File: src/rtl/mips_pkg.sv
// Shared MIPS opcode, funct and ALU-op constants plus the ID/EX bundle types.
// Used by id_decode, id_ex_stage and the ALU.
package mips_pkg;

  localparam logic [5:0] OP_RTYPE = 6'b000000;
  localparam logic [5:0] OP_LW    = 6'b100011;
  localparam logic [5:0] OP_SW    = 6'b101011;
  localparam logic [5:0] OP_BEQ   = 6'b000100;
  localparam logic [5:0] OP_ADDIU = 6'b001001;

  localparam logic [5:0] F_SLL  = 6'b000000;
  localparam logic [5:0] F_SRL  = 6'b000010;
  localparam logic [5:0] F_SRA  = 6'b000011;
  localparam logic [5:0] F_SRLV = 6'b000110;
  localparam logic [5:0] F_SRAV = 6'b000111;
  localparam logic [5:0] F_ADDU = 6'b100001;
  localparam logic [5:0] F_SUBU = 6'b100011;
  localparam logic [5:0] F_AND  = 6'b100100;
  localparam logic [5:0] F_OR   = 6'b100101;
  localparam logic [5:0] F_XOR  = 6'b100110;
  localparam logic [5:0] F_SLT  = 6'b101010;

  typedef enum logic [1:0] {
    ALU_MEM = 2'b00,
    ALU_BR  = 2'b01,
    ALU_R   = 2'b10,
    ALU_I   = 2'b11
  } alu_op_e;

  typedef struct packed {
    logic [5:0]  funct;
    alu_op_e     alu_op;
    logic        alu_src;
    logic [4:0]  dest;
    logic        reg_write;
    logic        mem_read;
    logic        mem_write;
    logic        branch;
    logic        reads_rt;
    logic        illegal;
  } dec_t;

  typedef struct packed {
    logic        valid;
    logic [5:0]  funct;
    logic [4:0]  sa;
    alu_op_e     alu_op;
    logic [31:0] rs;
    logic [31:0] rt;
    logic [31:0] imm;
    logic        alu_src;
    logic [4:0]  dest;
    logic        reg_write;
    logic        mem_read;
    logic        mem_write;
    logic        branch;
    logic        illegal;
  } id_ex_t;

  function automatic logic funct_ok(input logic [5:0] f);
    logic ok;
    ok = 1'b0;
    case (f)
      F_SLL, F_SRL, F_SRA, F_SRLV, F_SRAV,
      F_ADDU, F_SUBU, F_AND, F_OR, F_XOR,
      F_SLT:   ok = 1'b1;
      default: ok = 1'b0;
    endcase
    return ok;
  endfunction

endpackage

File: src/rtl/id_decode.sv
// Combinational MIPS decoder: instruction word to EX control bundle.
// Unsupported opcode/funct raises illegal with all side-effect controls off.
module id_decode
  import mips_pkg::*;
(
  input  logic [31:0] instr,
  output dec_t        dec
);

  logic [5:0] w_op;
  logic [5:0] w_fn;

  assign w_op = instr[31:26];
  assign w_fn = instr[5:0];

  // opcode/funct decode; defaults describe an illegal instruction
  always_comb begin
    dec          = '0;
    dec.funct    = w_fn;
    dec.alu_op   = ALU_MEM;
    dec.dest     = instr[20:16];
    dec.illegal  = 1'b1;
    unique case (w_op)
      OP_RTYPE: begin
        dec.dest     = instr[15:11];
        dec.reads_rt = 1'b1;
        if (funct_ok(w_fn)) begin
          dec.alu_op    = ALU_R;
          dec.reg_write = 1'b1;
          dec.illegal   = 1'b0;
        end
      end
      OP_LW: begin
        dec.funct     = F_ADDU;
        dec.alu_src   = 1'b1;
        dec.mem_read  = 1'b1;
        dec.reg_write = 1'b1;
        dec.illegal   = 1'b0;
      end
      OP_SW: begin
        dec.funct     = F_ADDU;
        dec.alu_src   = 1'b1;
        dec.mem_write = 1'b1;
        dec.reads_rt  = 1'b1;
        dec.illegal   = 1'b0;
      end
      OP_BEQ: begin
        dec.funct    = F_SUBU;
        dec.alu_op   = ALU_BR;
        dec.branch   = 1'b1;
        dec.reads_rt = 1'b1;
        dec.illegal  = 1'b0;
      end
      OP_ADDIU: begin
        dec.funct     = F_ADDU;
        dec.alu_op    = ALU_I;
        dec.alu_src   = 1'b1;
        dec.reg_write = 1'b1;
        dec.illegal   = 1'b0;
      end
      default: ;
    endcase
  end

endmodule

File: src/rtl/id_ex_stage.sv
// ID/EX pipeline register with load-use hazard detection.
// ID_EX_ILLEGAL_TRAP_EN: illegal instructions become a bubble flagged ex_illegal.
module id_ex_stage
  import mips_pkg::*;
(
  input  logic        clk,
  input  logic        reset,
  input  logic        id_valid,
  input  logic [31:0] instr,
  input  logic [31:0] read_rs,
  input  logic [31:0] read_rt,
  input  logic        flush,
  output logic        stall_req,
  output logic        ex_valid,
  output logic [5:0]  ex_funct,
  output logic [4:0]  ex_sa,
  output logic [1:0]  ex_alu_op,
  output logic [31:0] ex_read_rs,
  output logic [31:0] ex_read_rt,
  output logic [31:0] ex_imm,
  output logic        ex_alu_src,
  output logic [4:0]  ex_dest,
  output logic        ex_reg_write,
  output logic        ex_mem_read,
  output logic        ex_mem_write,
  output logic        ex_branch,
  output logic        ex_illegal
);

  dec_t   w_dec;
  id_ex_t w_load;
  id_ex_t w_next;
  id_ex_t r_ex;
  logic   w_rs_hit;
  logic   w_rt_hit;

  id_decode u_dec (
    .instr (instr),
    .dec   (w_dec)
  );

  assign w_rs_hit = (r_ex.dest == instr[25:21]);
  assign w_rt_hit = (r_ex.dest == instr[20:16]) & w_dec.reads_rt;

  assign stall_req = r_ex.valid & r_ex.mem_read
                   & (r_ex.dest != 5'd0) & id_valid
                   & (w_rs_hit | w_rt_hit);

  // full EX contents for the instruction in ID
  always_comb begin
    w_load           = '0;
    w_load.valid     = 1'b1;
    w_load.funct     = w_dec.funct;
    w_load.sa        = instr[10:6];
    w_load.alu_op    = w_dec.alu_op;
    w_load.rs        = read_rs;
    w_load.rt        = read_rt;
    w_load.imm       = {{16{instr[15]}}, instr[15:0]};
    w_load.alu_src   = w_dec.alu_src;
    w_load.dest      = w_dec.dest;
    w_load.reg_write = w_dec.reg_write;
    w_load.mem_read  = w_dec.mem_read;
    w_load.mem_write = w_dec.mem_write;
    w_load.branch    = w_dec.branch;
  end

  // next EX state: flush, stall and empty ID all insert a bubble
  always_comb begin
    w_next = '0;
    if (flush || stall_req || !id_valid) begin
      w_next = '0;
    end else if (w_dec.illegal) begin
`ifdef ID_EX_ILLEGAL_TRAP_EN
      w_next.illegal = 1'b1;
`else
      w_next = w_load;
`endif
    end else begin
      w_next = w_load;
    end
  end

  // ID/EX register, async reset to a bubble
  always_ff @(posedge clk or posedge reset) begin
    if (reset) r_ex <= '0;
    else       r_ex <= w_next;
  end

  assign ex_valid     = r_ex.valid;
  assign ex_funct     = r_ex.funct;
  assign ex_sa        = r_ex.sa;
  assign ex_alu_op    = r_ex.alu_op;
  assign ex_read_rs   = r_ex.rs;
  assign ex_read_rt   = r_ex.rt;
  assign ex_imm       = r_ex.imm;
  assign ex_alu_src   = r_ex.alu_src;
  assign ex_dest      = r_ex.dest;
  assign ex_reg_write = r_ex.reg_write;
  assign ex_mem_read  = r_ex.mem_read;
  assign ex_mem_write = r_ex.mem_write;
  assign ex_branch    = r_ex.branch;
  assign ex_illegal   = r_ex.illegal;

endmodule

File: config.mk
export PLATFORM = asap7
export DESIGN_NAME = id_ex_stage
export DESIGN_NICKNAME = d
export VERILOG_FILES = /design/src/rtl/mips_pkg.sv /design/src/rtl/id_decode.sv /design/src/rtl/id_ex_stage.sv
export SDC_FILE = /design/constraint.sdc
export NUM_CORES = 1
export LEC_CHECK = 0
export ABC_CLOCK_PERIOD_IN_PS = 990
export BUFFER_PORTS_ARGS = -buffer_cell BUFx2_ASAP7_75t_R
export CAP_MARGIN = 0
export CORE_MARGIN = 2
export CORE_UTILIZATION = 41
export CORNER = TC
export CTS_BUF_LIST = BUFx16f_ASAP7_75t_R
export CTS_CLUSTER_DIAMETER = 20
export DETAILED_ROUTE_END_ITERATION = 7
export PLACE_DENSITY = 0.71
export SETUP_SLACK_MARGIN = 30.0
export SYNTH_ARGS = -nofsm -noshare
export SYNTH_HDL_FRONTEND = slang
export SYNTH_SLANG_ARGS = --single-unit
File: constraint.sdc
# times in ps, capacitances in fF
create_clock -name clk -period 990 [get_ports clk]
set_input_delay 198 -clock clk [delete_from_list [all_inputs] [get_ports clk]]
set_output_delay 198 -clock clk [all_outputs]
set_load 5 [all_outputs]
== Yosys cells after proc, flatten, opt, wreduce, memory -nomap -nowiden ==
Cells that the tools add are included.
Word-level totals
  register bits after elaboration: 121
  bits of input ports: 100
Operators by class
  equal/unequal tests: 16
  multiplexer cells: 14
  bitwise logic cells: 6
  reduce and logical (&&, ||, !) cells: 10
Operators by type and width (number)
  121-bit two-way mux: 1
  6-bit == test (second input constant): 8
  6-bit by 3-bit == test with 1-bit output (second input constant): 3
  6-bit by 2-bit == test with 1-bit output (second input constant): 2
  6-bit zero test: 2
  6-bit one-hot mux with 2 select lines: 1
  11-bit OR reduction: 1
  5-bit == test: 2
  1-bit two-way mux: 8
  6-bit by 4-bit == test with 1-bit output (second input constant): 1
  2-bit one-hot mux with 3 select lines: 1
  3-bit OR reduction: 2
  1-bit bitwise AND: 5
  5-bit two-way mux: 1
  5-bit nonzero test: 1
  1-bit logical OR: 2
  2-bit two-way mux: 1
  1-bit one-hot mux with 2 select lines: 1
  2-bit OR reduction: 1
  1-bit zero test: 1
  1-bit OR: 1

== Depth between registers and ports, before layout ==
Gate-level depths: netlist of run 1.
  depth in word-level cells: 9
  mapped depth: 8

== By module ==
A second synthesis of run 1 with hierarchy kept.
Second synthesis, totals
  cells, all modules: 432
  area, all modules: 65.231 um2
Modules (own cells, without submodules)
  id_ex_stage: instances 1, cells each 373, area an instance 59.938 um2
  id_decode: instances 1, cells each 59, area an instance 5.293 um2

== Worst setup path before layout of run 1 ==
No wires, ideal clock.
  path kind: in2out
  start point: input port instr[31]
  end point: output port stall_req
  data arrival time: 398.0 ps
  required time: 792.0 ps
  setup slack: 394.0 ps
  cell stages on the path: 6
  path buffers: 2
  cell sequence: OR4x1 > OA31x2 > OR5x1 > BUFx6f > BUFx2 > OAI21x1
Between the ends
  longest elaborated chain between the ends: 6
  elaborated cells on any way between the ends: 8
Ends and longest elaborated chain
  from (decl): RTL line id_ex_stage.sv:9  | input logic [31:0] instr,
  6-bit == test (tied with other cells): RTL line id_decode.sv:23  | unique case (w_op)
  3-bit OR reduction (no line) *
  1-bit two-way mux *: RTL line id_decode.sv:23
  1-bit bitwise AND *: RTL line id_ex_stage.sv:43  | assign w_rt_hit = (r_ex.dest == instr[20:16]) & w_dec.reads_rt;
  1-bit OR *: RTL line id_ex_stage.sv:47  | & (w_rs_hit | w_rt_hit);
  1-bit bitwise AND *: RTL line id_ex_stage.sv:47
  to (decl): RTL line id_ex_stage.sv:13  | output logic stall_req,
Mark *: on every way between the ends. The rest lies on a longest branch, timed or not.

== Final worst setup path of run 1 ==
Same ends and word-level chain as after synthesis.

==> results of run 1 <==
-- logic make-up (layout without fill, tap and decap cells) --
kind of cell / after synthesis / in the layout / share of synthesized area [%]
buffers and inverters: 150 / 346 / 13.7
other: 2 / 100 / 0.144
AND/OR/NAND/NOR: 125 / 125 / 18.9
XOR/XNOR: 10 / 10 / 2.63
flip-flops: 99 / 99 / 61.7
AO/OA/AOI/OAI: 17 / 17 / 2.97
-- cell usage after synthesis, drive strengths merged --
cell type / instances
AND2: 18
AND3: 82
AND4: 1
AND5: 1
AO21: 7
BUF: 41
DFFASRHQN: 99
INV: 109
NAND2: 4
NAND3: 1
NOR2: 5
OA21: 5
OA211: 2
OA31: 1
OAI21: 2
OR2: 1
OR3: 5
OR4: 5
OR5: 2
TIEHI: 1
TIELO: 1
XNOR2: 10
-- worst paths after layout --
path | slack (ps) | from | endpoint | depth (start not counted)
worst min register to register | 210 | ex_valid | ex_imm[11] | 4
max in group asynchronous | 661 | reset | ex_read_rs[0] | 3
worst max register to register | 594 | ex_dest[3] | ex_dest[1] | 7
worst min-delay path | 163 | read_rt[0] | ex_read_rt[0] | 2
worst max-delay path | 393 | instr[31] | stall_req | 6
min in group asynchronous | 169 | reset | ex_read_rt[5] | 2
-- power by group --
part / internal [mW] / total, mW / switching, mW
Clock: 0.0637 / 0.107 / 0.0432
Combinational: 0.0166 / 0.0419 / 0.0252
Sequential: 0.0789 / 0.0805 / 0.00160
-- layout make-up --
class | instances | area (um^2) | share of cell area [%]
inverter | 109 | 4.84 | 5.78
clock inverter | 5 | 0.306 | 0.366
sequential | 99 | 37.5 | 44.8
timing repair buffer | 223 | 16.3 | 19.5
clock buffer | 9 | 2.89 | 3.45
tie | 100 | 4.37 | 5.23
tap | 88 | 2.57 | 3.07
multi-input combinational | 152 | 14.9 | 17.8
-- flip-flops by register name, summed over array words and instances, names as in the netlist --
signal and flops:
ex_read_rs 32, ex_alu_op 2, ex_imm 16, ex_mem_write 1, ex_reg_write 1, ex_branch 1
ex_valid 1, ex_dest 5, ex_funct 6, ex_mem_read 1, ex_alu_src 1, ex_read_rt 32
-- metal layers --
metal	GRT usage (%)	vias to the layer above
M2	13.7	2331
M4	4.89	122
M5	4.20	0
M6	0	0
M3	13.2	388
M7	0	-
M1	-	1669
-- worst max-delay path: cells and delay by family --
| family | cells | cell delay [ps] |
|---|---|---|
| and+or+nand+nor | 2 | 102 |
| buffers and inverters | 2 | 52 |
| AOI/OAI and AO/OA | 2 | 45 |
-- through the flow --
stage	hold slack (ps)	worst slack, ps
floorplan	142	394
global placement	217	398
detailed placement	217	395
CTS	164	394
global route	162	387
finish	163	393
==> reports/metrics.cfg, run 1 <==
[worst_setup_path]
critical_path_arrival_ps = 399
critPathRequiredTime_ps = 792
crit_chain = BUFx2 -> OR4x1 -> OA31x2 -> OR5x1 -> OAI21x1 -> BUFx2
max_stage_delay_ps = 52
path_common_cell = BUFx2
crit_path_start_kind = primary input
cp_max_fo = 4
slowest_stage = OR5x1
cp-end-kind = output port
path_class = primary input to output port

[finish]
nets = 794
final_common_cell = BUFx2
syn_to_final_growth_pct = 37.5
drive_gt1_share_pct = 39.6
diodes = 0
fill_cells = 761
utilization_pct = 58.2
most-common-layout-cells = BUFx2 (220), INVx1 (108), DFFASRHQNx1 (99), TIEHIx1 (99), AND3x1 (82)
final_cells = 785
fin_area_um2 = 83.7

[routing]
drc = 0
drt_iter0_drc = 117
viasPerCell = 5.75
ant_nets = 0
m3_length_um = 671
m4_wirelength_um = 244
dr.max_layer_used = M5
drt-m2-wl_um = 509
drt_pass1_iterations = 3
wirelength_um = 1580
wl_per_cell_um = 2.01
vias = 4510

[clock_network]
htree_levels = 3
cts_buffer_depth = 2
hold_buffers = 0
cts.sinks = 99
cts_resized = 0
cts_made_buffers = 9
postCtsSetupBuffers = 0
cts_tree = done
path_clk_slew_ps = 14
cts_root_buf = BUFx16f
clkLatencyLatePin_ps = 48

[sta]
hold_viol = 0
fmax_mhz = 1680
finalMaxSlewViolations = 0
fin_setup_tns_ps = 0
fin_crit_sh_pct = 60.3
rsz0062_at_grt = no
min_period_ps = 597
setup_viol = 0
finalClockSkew_ps = 3.31
tightest_slew_ps = 250
max_slew_margin_pct = 22.0

[floorplan]
rows = 44
die_w_um = 16.2
die_y_um = 16.2
dieArea_um2 = 262
core_area_um2 = 144
initial_core_util_pct = 42.4
io_pins = 222

[yosys]
syn_area_um2 = 60.9
synth_area_leaders = DFFASRHQNx1 (62%), AND3x1 (12%), INVx1 (7.8%), BUFx2 (3.8%), XNOR2x2 (2.6%)
synth-seq-cells = 99
synth_cell_type_count = 29
syn_inst = 403
yosysTopAreaCell = DFFASRHQNx1
yosysSeqAreaShare_pct = 61.7
synth_warnings = 1
yosysTopAreaCellShare_pct = 61.7
syn_area_per_cell_um2 = 0.151

[global_route]
grt_max_degree = 82
gr-total-overflow = 0
grt_pass1_wl_um = 2380
grt_pass1_vias = 4333
track_usage_pct = 7.24

[pwr]
p_leak_nw = 57.3
p_per_area_nw_per_um2 = 2740
power_mw = 0.229
ir_drop_uv = 1010

[placed_design]
gp_congestion = 0.547
placed_area_um2 = 80.5
port_buffers = 220
dp.cells = 771
dpl.hpwl_um = 1270

[run_status]
status = complete, no violations

[run]
maxCapViolations = 0

[hold_path]
worstHoldPathType = primary input to register

Power figures use the tool's default switching activity.
==> run 2: changes to the inputs <==
- ABC_AREA: default -> 1
- ABC_CLOCK_PERIOD_IN_PS: 990 -> 580
- PLACE_DENSITY: 0.71 -> 0.7
- clock period: 990 -> 580 ps (I/O delays scaled with it)
==> reports/metrics.cfg, run 2 <==
[worst_setup_path]
path_class = primary input to output port
path_common_cell = BUFx2
crit_path_start_kind = primary input
max_stage_delay_ps = 30  ; -22 ps
critPathRequiredTime_ps = 464  ; -328 ps
crit_chain = BUFx2 -> AND2x2 -> NAND3x2 -> OAI21x1 -> AOI21x1 -> NOR2x1 -> BUFx2
cp-end-kind = output port
cp_max_fo = 3  ; -1
slowest_stage = AND2x2
critical_path_arrival_ps = 268  ; -130 ps

[pwr]
p_per_area_nw_per_um2 = 4530  ; +65%
ir_drop_uv = 1710  ; +69%
p_leak_nw = 58.2  ; +1.5%

[floorplan]
die_w_um = 16.7  ; +2.9%
core_area_um2 = 156  ; +8.7%
initial_core_util_pct = 42.0  ; -0.36 points
io_pins = 222  ; unchanged
rows = 46  ; +4.5%
die_y_um = 16.7  ; +2.9%
dieArea_um2 = 277  ; +5.9%

[routing]
drt_pass1_iterations = 4  ; +1
ant_nets = 0  ; unchanged
drt_iter0_drc = 88  ; -25%
m3_length_um = 659  ; -1.8%
drt-m2-wl_um = 536  ; +5.3%
m4_wirelength_um = 207  ; -15%
vias = 4479  ; -0.69%
drc = 0  ; unchanged
wirelength_um = 1590  ; +0.51%
viasPerCell = 5.06  ; -12%
wl_per_cell_um = 1.79  ; -11%

[yosys]
synth-compound-area-share_pct = 3.44  ; +0.47 points
synth_fa_ha_area_share_pct = 0  ; unchanged
synth_xor_area_share_pct = 2.44  ; -0.19 points
synth_warnings = 1  ; unchanged
yosysTopAreaCellShare_pct = 57.2  ; -4.5 points
synthSimpleGateAreaFrac_pct = 19.5  ; +0.70 points
syn_area_per_cell_um2 = 0.134  ; -11%
yosysSeqAreaShare_pct = 57.2  ; -4.5 points
synth_cell_type_count = 25  ; -14%
yosysMostFrequentCell = INVx1
synth_comb_area_leader = simple AND/OR/NAND/NOR gates
ys_dominant_reg_cell = DFFASRHQNx1
synth-seq-cells = 99  ; unchanged
syn_inst = 489  ; +21%
synth_commonest_cells = INVx1 (187), DFFASRHQNx1 (99), NOR2x1 (96)
ys_async_sr_fraction_pct = 100  ; unchanged
syn_area_um2 = 65.6  ; +7.8%
yosysTopAreaCell = DFFASRHQNx1
synth_area_leaders = DFFASRHQNx1 (57%), NOR2x1 (13%), INVx1 (12%), BUFx2 (2.4%), XOR2x2 (2.4%)

[finish]
final_common_cell = BUFx2
regArea_um2 = 37.5  ; unchanged
nets = 888  ; +12%
syn_to_final_growth_pct = 36.2
multiInputGateArea_um2 = 16.7  ; +12%
most-common-layout-cells = BUFx2 (220), INVx1 (189), DFFASRHQNx1 (99), TIEHIx1 (99), NOR2x1 (96)
fill_cells = 860  ; +13%
utilization_pct = 57.2  ; -1.0 points
diodes = 0  ; unchanged
drive_gt1_share_pct = 34.3  ; -5.3 points

[clock_network]
htree_levels = 3  ; unchanged
path_clk_slew_ps = 14  ; about the same
cts_root_buf = BUFx16f
cts_buffer_depth = 2  ; unchanged
cts_resized = 0  ; unchanged
cts_tree = done
hold_buffers = 0  ; unchanged
postCtsSetupBuffers = 0  ; unchanged
clkLatencyLatePin_ps = 48  ; about the same
cts.sinks = 99  ; unchanged
cts_made_buffers = 9  ; unchanged

[sta]
max_slew_margin_pct = 28.8  ; +6.8 points
hold_viol = 0  ; unchanged
fin_crit_sh_pct = 66.3
finalMaxSlewViolations = 0  ; unchanged
rsz0062_at_grt = no
fmax_mhz = 2600
min_period_ps = 384
setup_viol = 0  ; unchanged
fin_setup_tns_ps = 0  ; unchanged
tightest_slew_ps = 228  ; -21.8 ps
finalClockSkew_ps = 3.59  ; +0.284 ps

[global_route]
gr-total-overflow = 0  ; unchanged
grt_pass1_wl_um = 2370  ; -0.29%
grt_max_degree = 100  ; +22%
track_usage_pct = 6.86  ; -0.38 points
grt_pass1_vias = 4399  ; +1.5%

[run]
maxCapViolations = 0  ; unchanged

[placed_design]
dpl.hpwl_um = 1330  ; +4.6%
gp_congestion = 0.548  ; +0.22%
port_buffers = 220  ; unchanged

[hold_path]
worstHoldPathType = primary input to register

[run_status]
status = complete, no violations

[run 2: cell count changes after synthesis, moves of 5 or more]
cell	change
NOR2x1	+91
INVx1	+79
AND3x1	-76
AND2x2	-10
BUFx2	-10
NOR2x2	+10
XNOR2x2	-10
XOR2x2	+10
AOI21x1	+9
BUFx3	+5
[run 2: cell families after synthesis]
logic type,Yosys count
buffers and inverters,223
AO/OA/AOI/OAI,21
flip-flops,99
other,2
AND/OR/NAND/NOR,134
XOR/XNOR,10
[run 2: path summary, 6_finish.rpt]
kind,from,endpoint,slack (ps),depth (start not counted)
worst max-delay path,instr[27],stall_req,196,7
worst min-delay path,read_rs[9],ex_read_rs[9],87,3
worst max register to register,ex_dest[1],ex_branch,238,7
worst min register to register,ex_dest[4],ex_read_rs[9],142,4
max in group asynchronous,reset,ex_read_rt[4],415,3
min in group asynchronous,reset,ex_imm[11],106,3
[run 2: power breakdown]
group / internal (mW) / switching [mW]
Clock: 0.110 / 0.0774
Sequential: 0.135 / 0.00267
Combinational: 0.0282 / 0.0518
Total: 0.273 / 0.132
[run 2: worst max-delay path: cells and delay by family]
kind / cells / cell delay (ps)
AO/OA/AOI/OAI: 2 / 36
AND/OR/NAND/NOR: 3 / 64
buffers and inverters: 2 / 49
[run 2: final cells by class]
cell class / count / area share (%)
clock inverter: 7 / 0.505
timing repair buffer: 223 / 18.4
tie: 100 / 4.89
sequential: 99 / 42.0
clock buffer: 9 / 3.23
tap: 92 / 3.00
inverter: 190 / 9.38
multi-input combinational: 165 / 18.7
[run 2: layer usage]
metal	GRT usage (%)	part of all wire (%)	vias to the layer above
M5	5.08	12	2
M4	3.68	13	147
M7	0	0	-
M1	-	-	1783
M2	13.5	34	2220
M3	12.0	41	327
M6	0	0	0
[run 2: metrics by stage]
step	hold slack (ps)	setup WS (ps)	std cells	instance area, um^2	power (mW)
finish	86.7	196	885	89.4	0.405
global route	84.0	189	885	89.4	0.418
CTS	85.7	195	885	89.4	0.408
detailed placement	139	190	869	86.1	0.220
global placement	139	198	869	86.1	0.219
floorplan	121	201	587	69.9	0.195
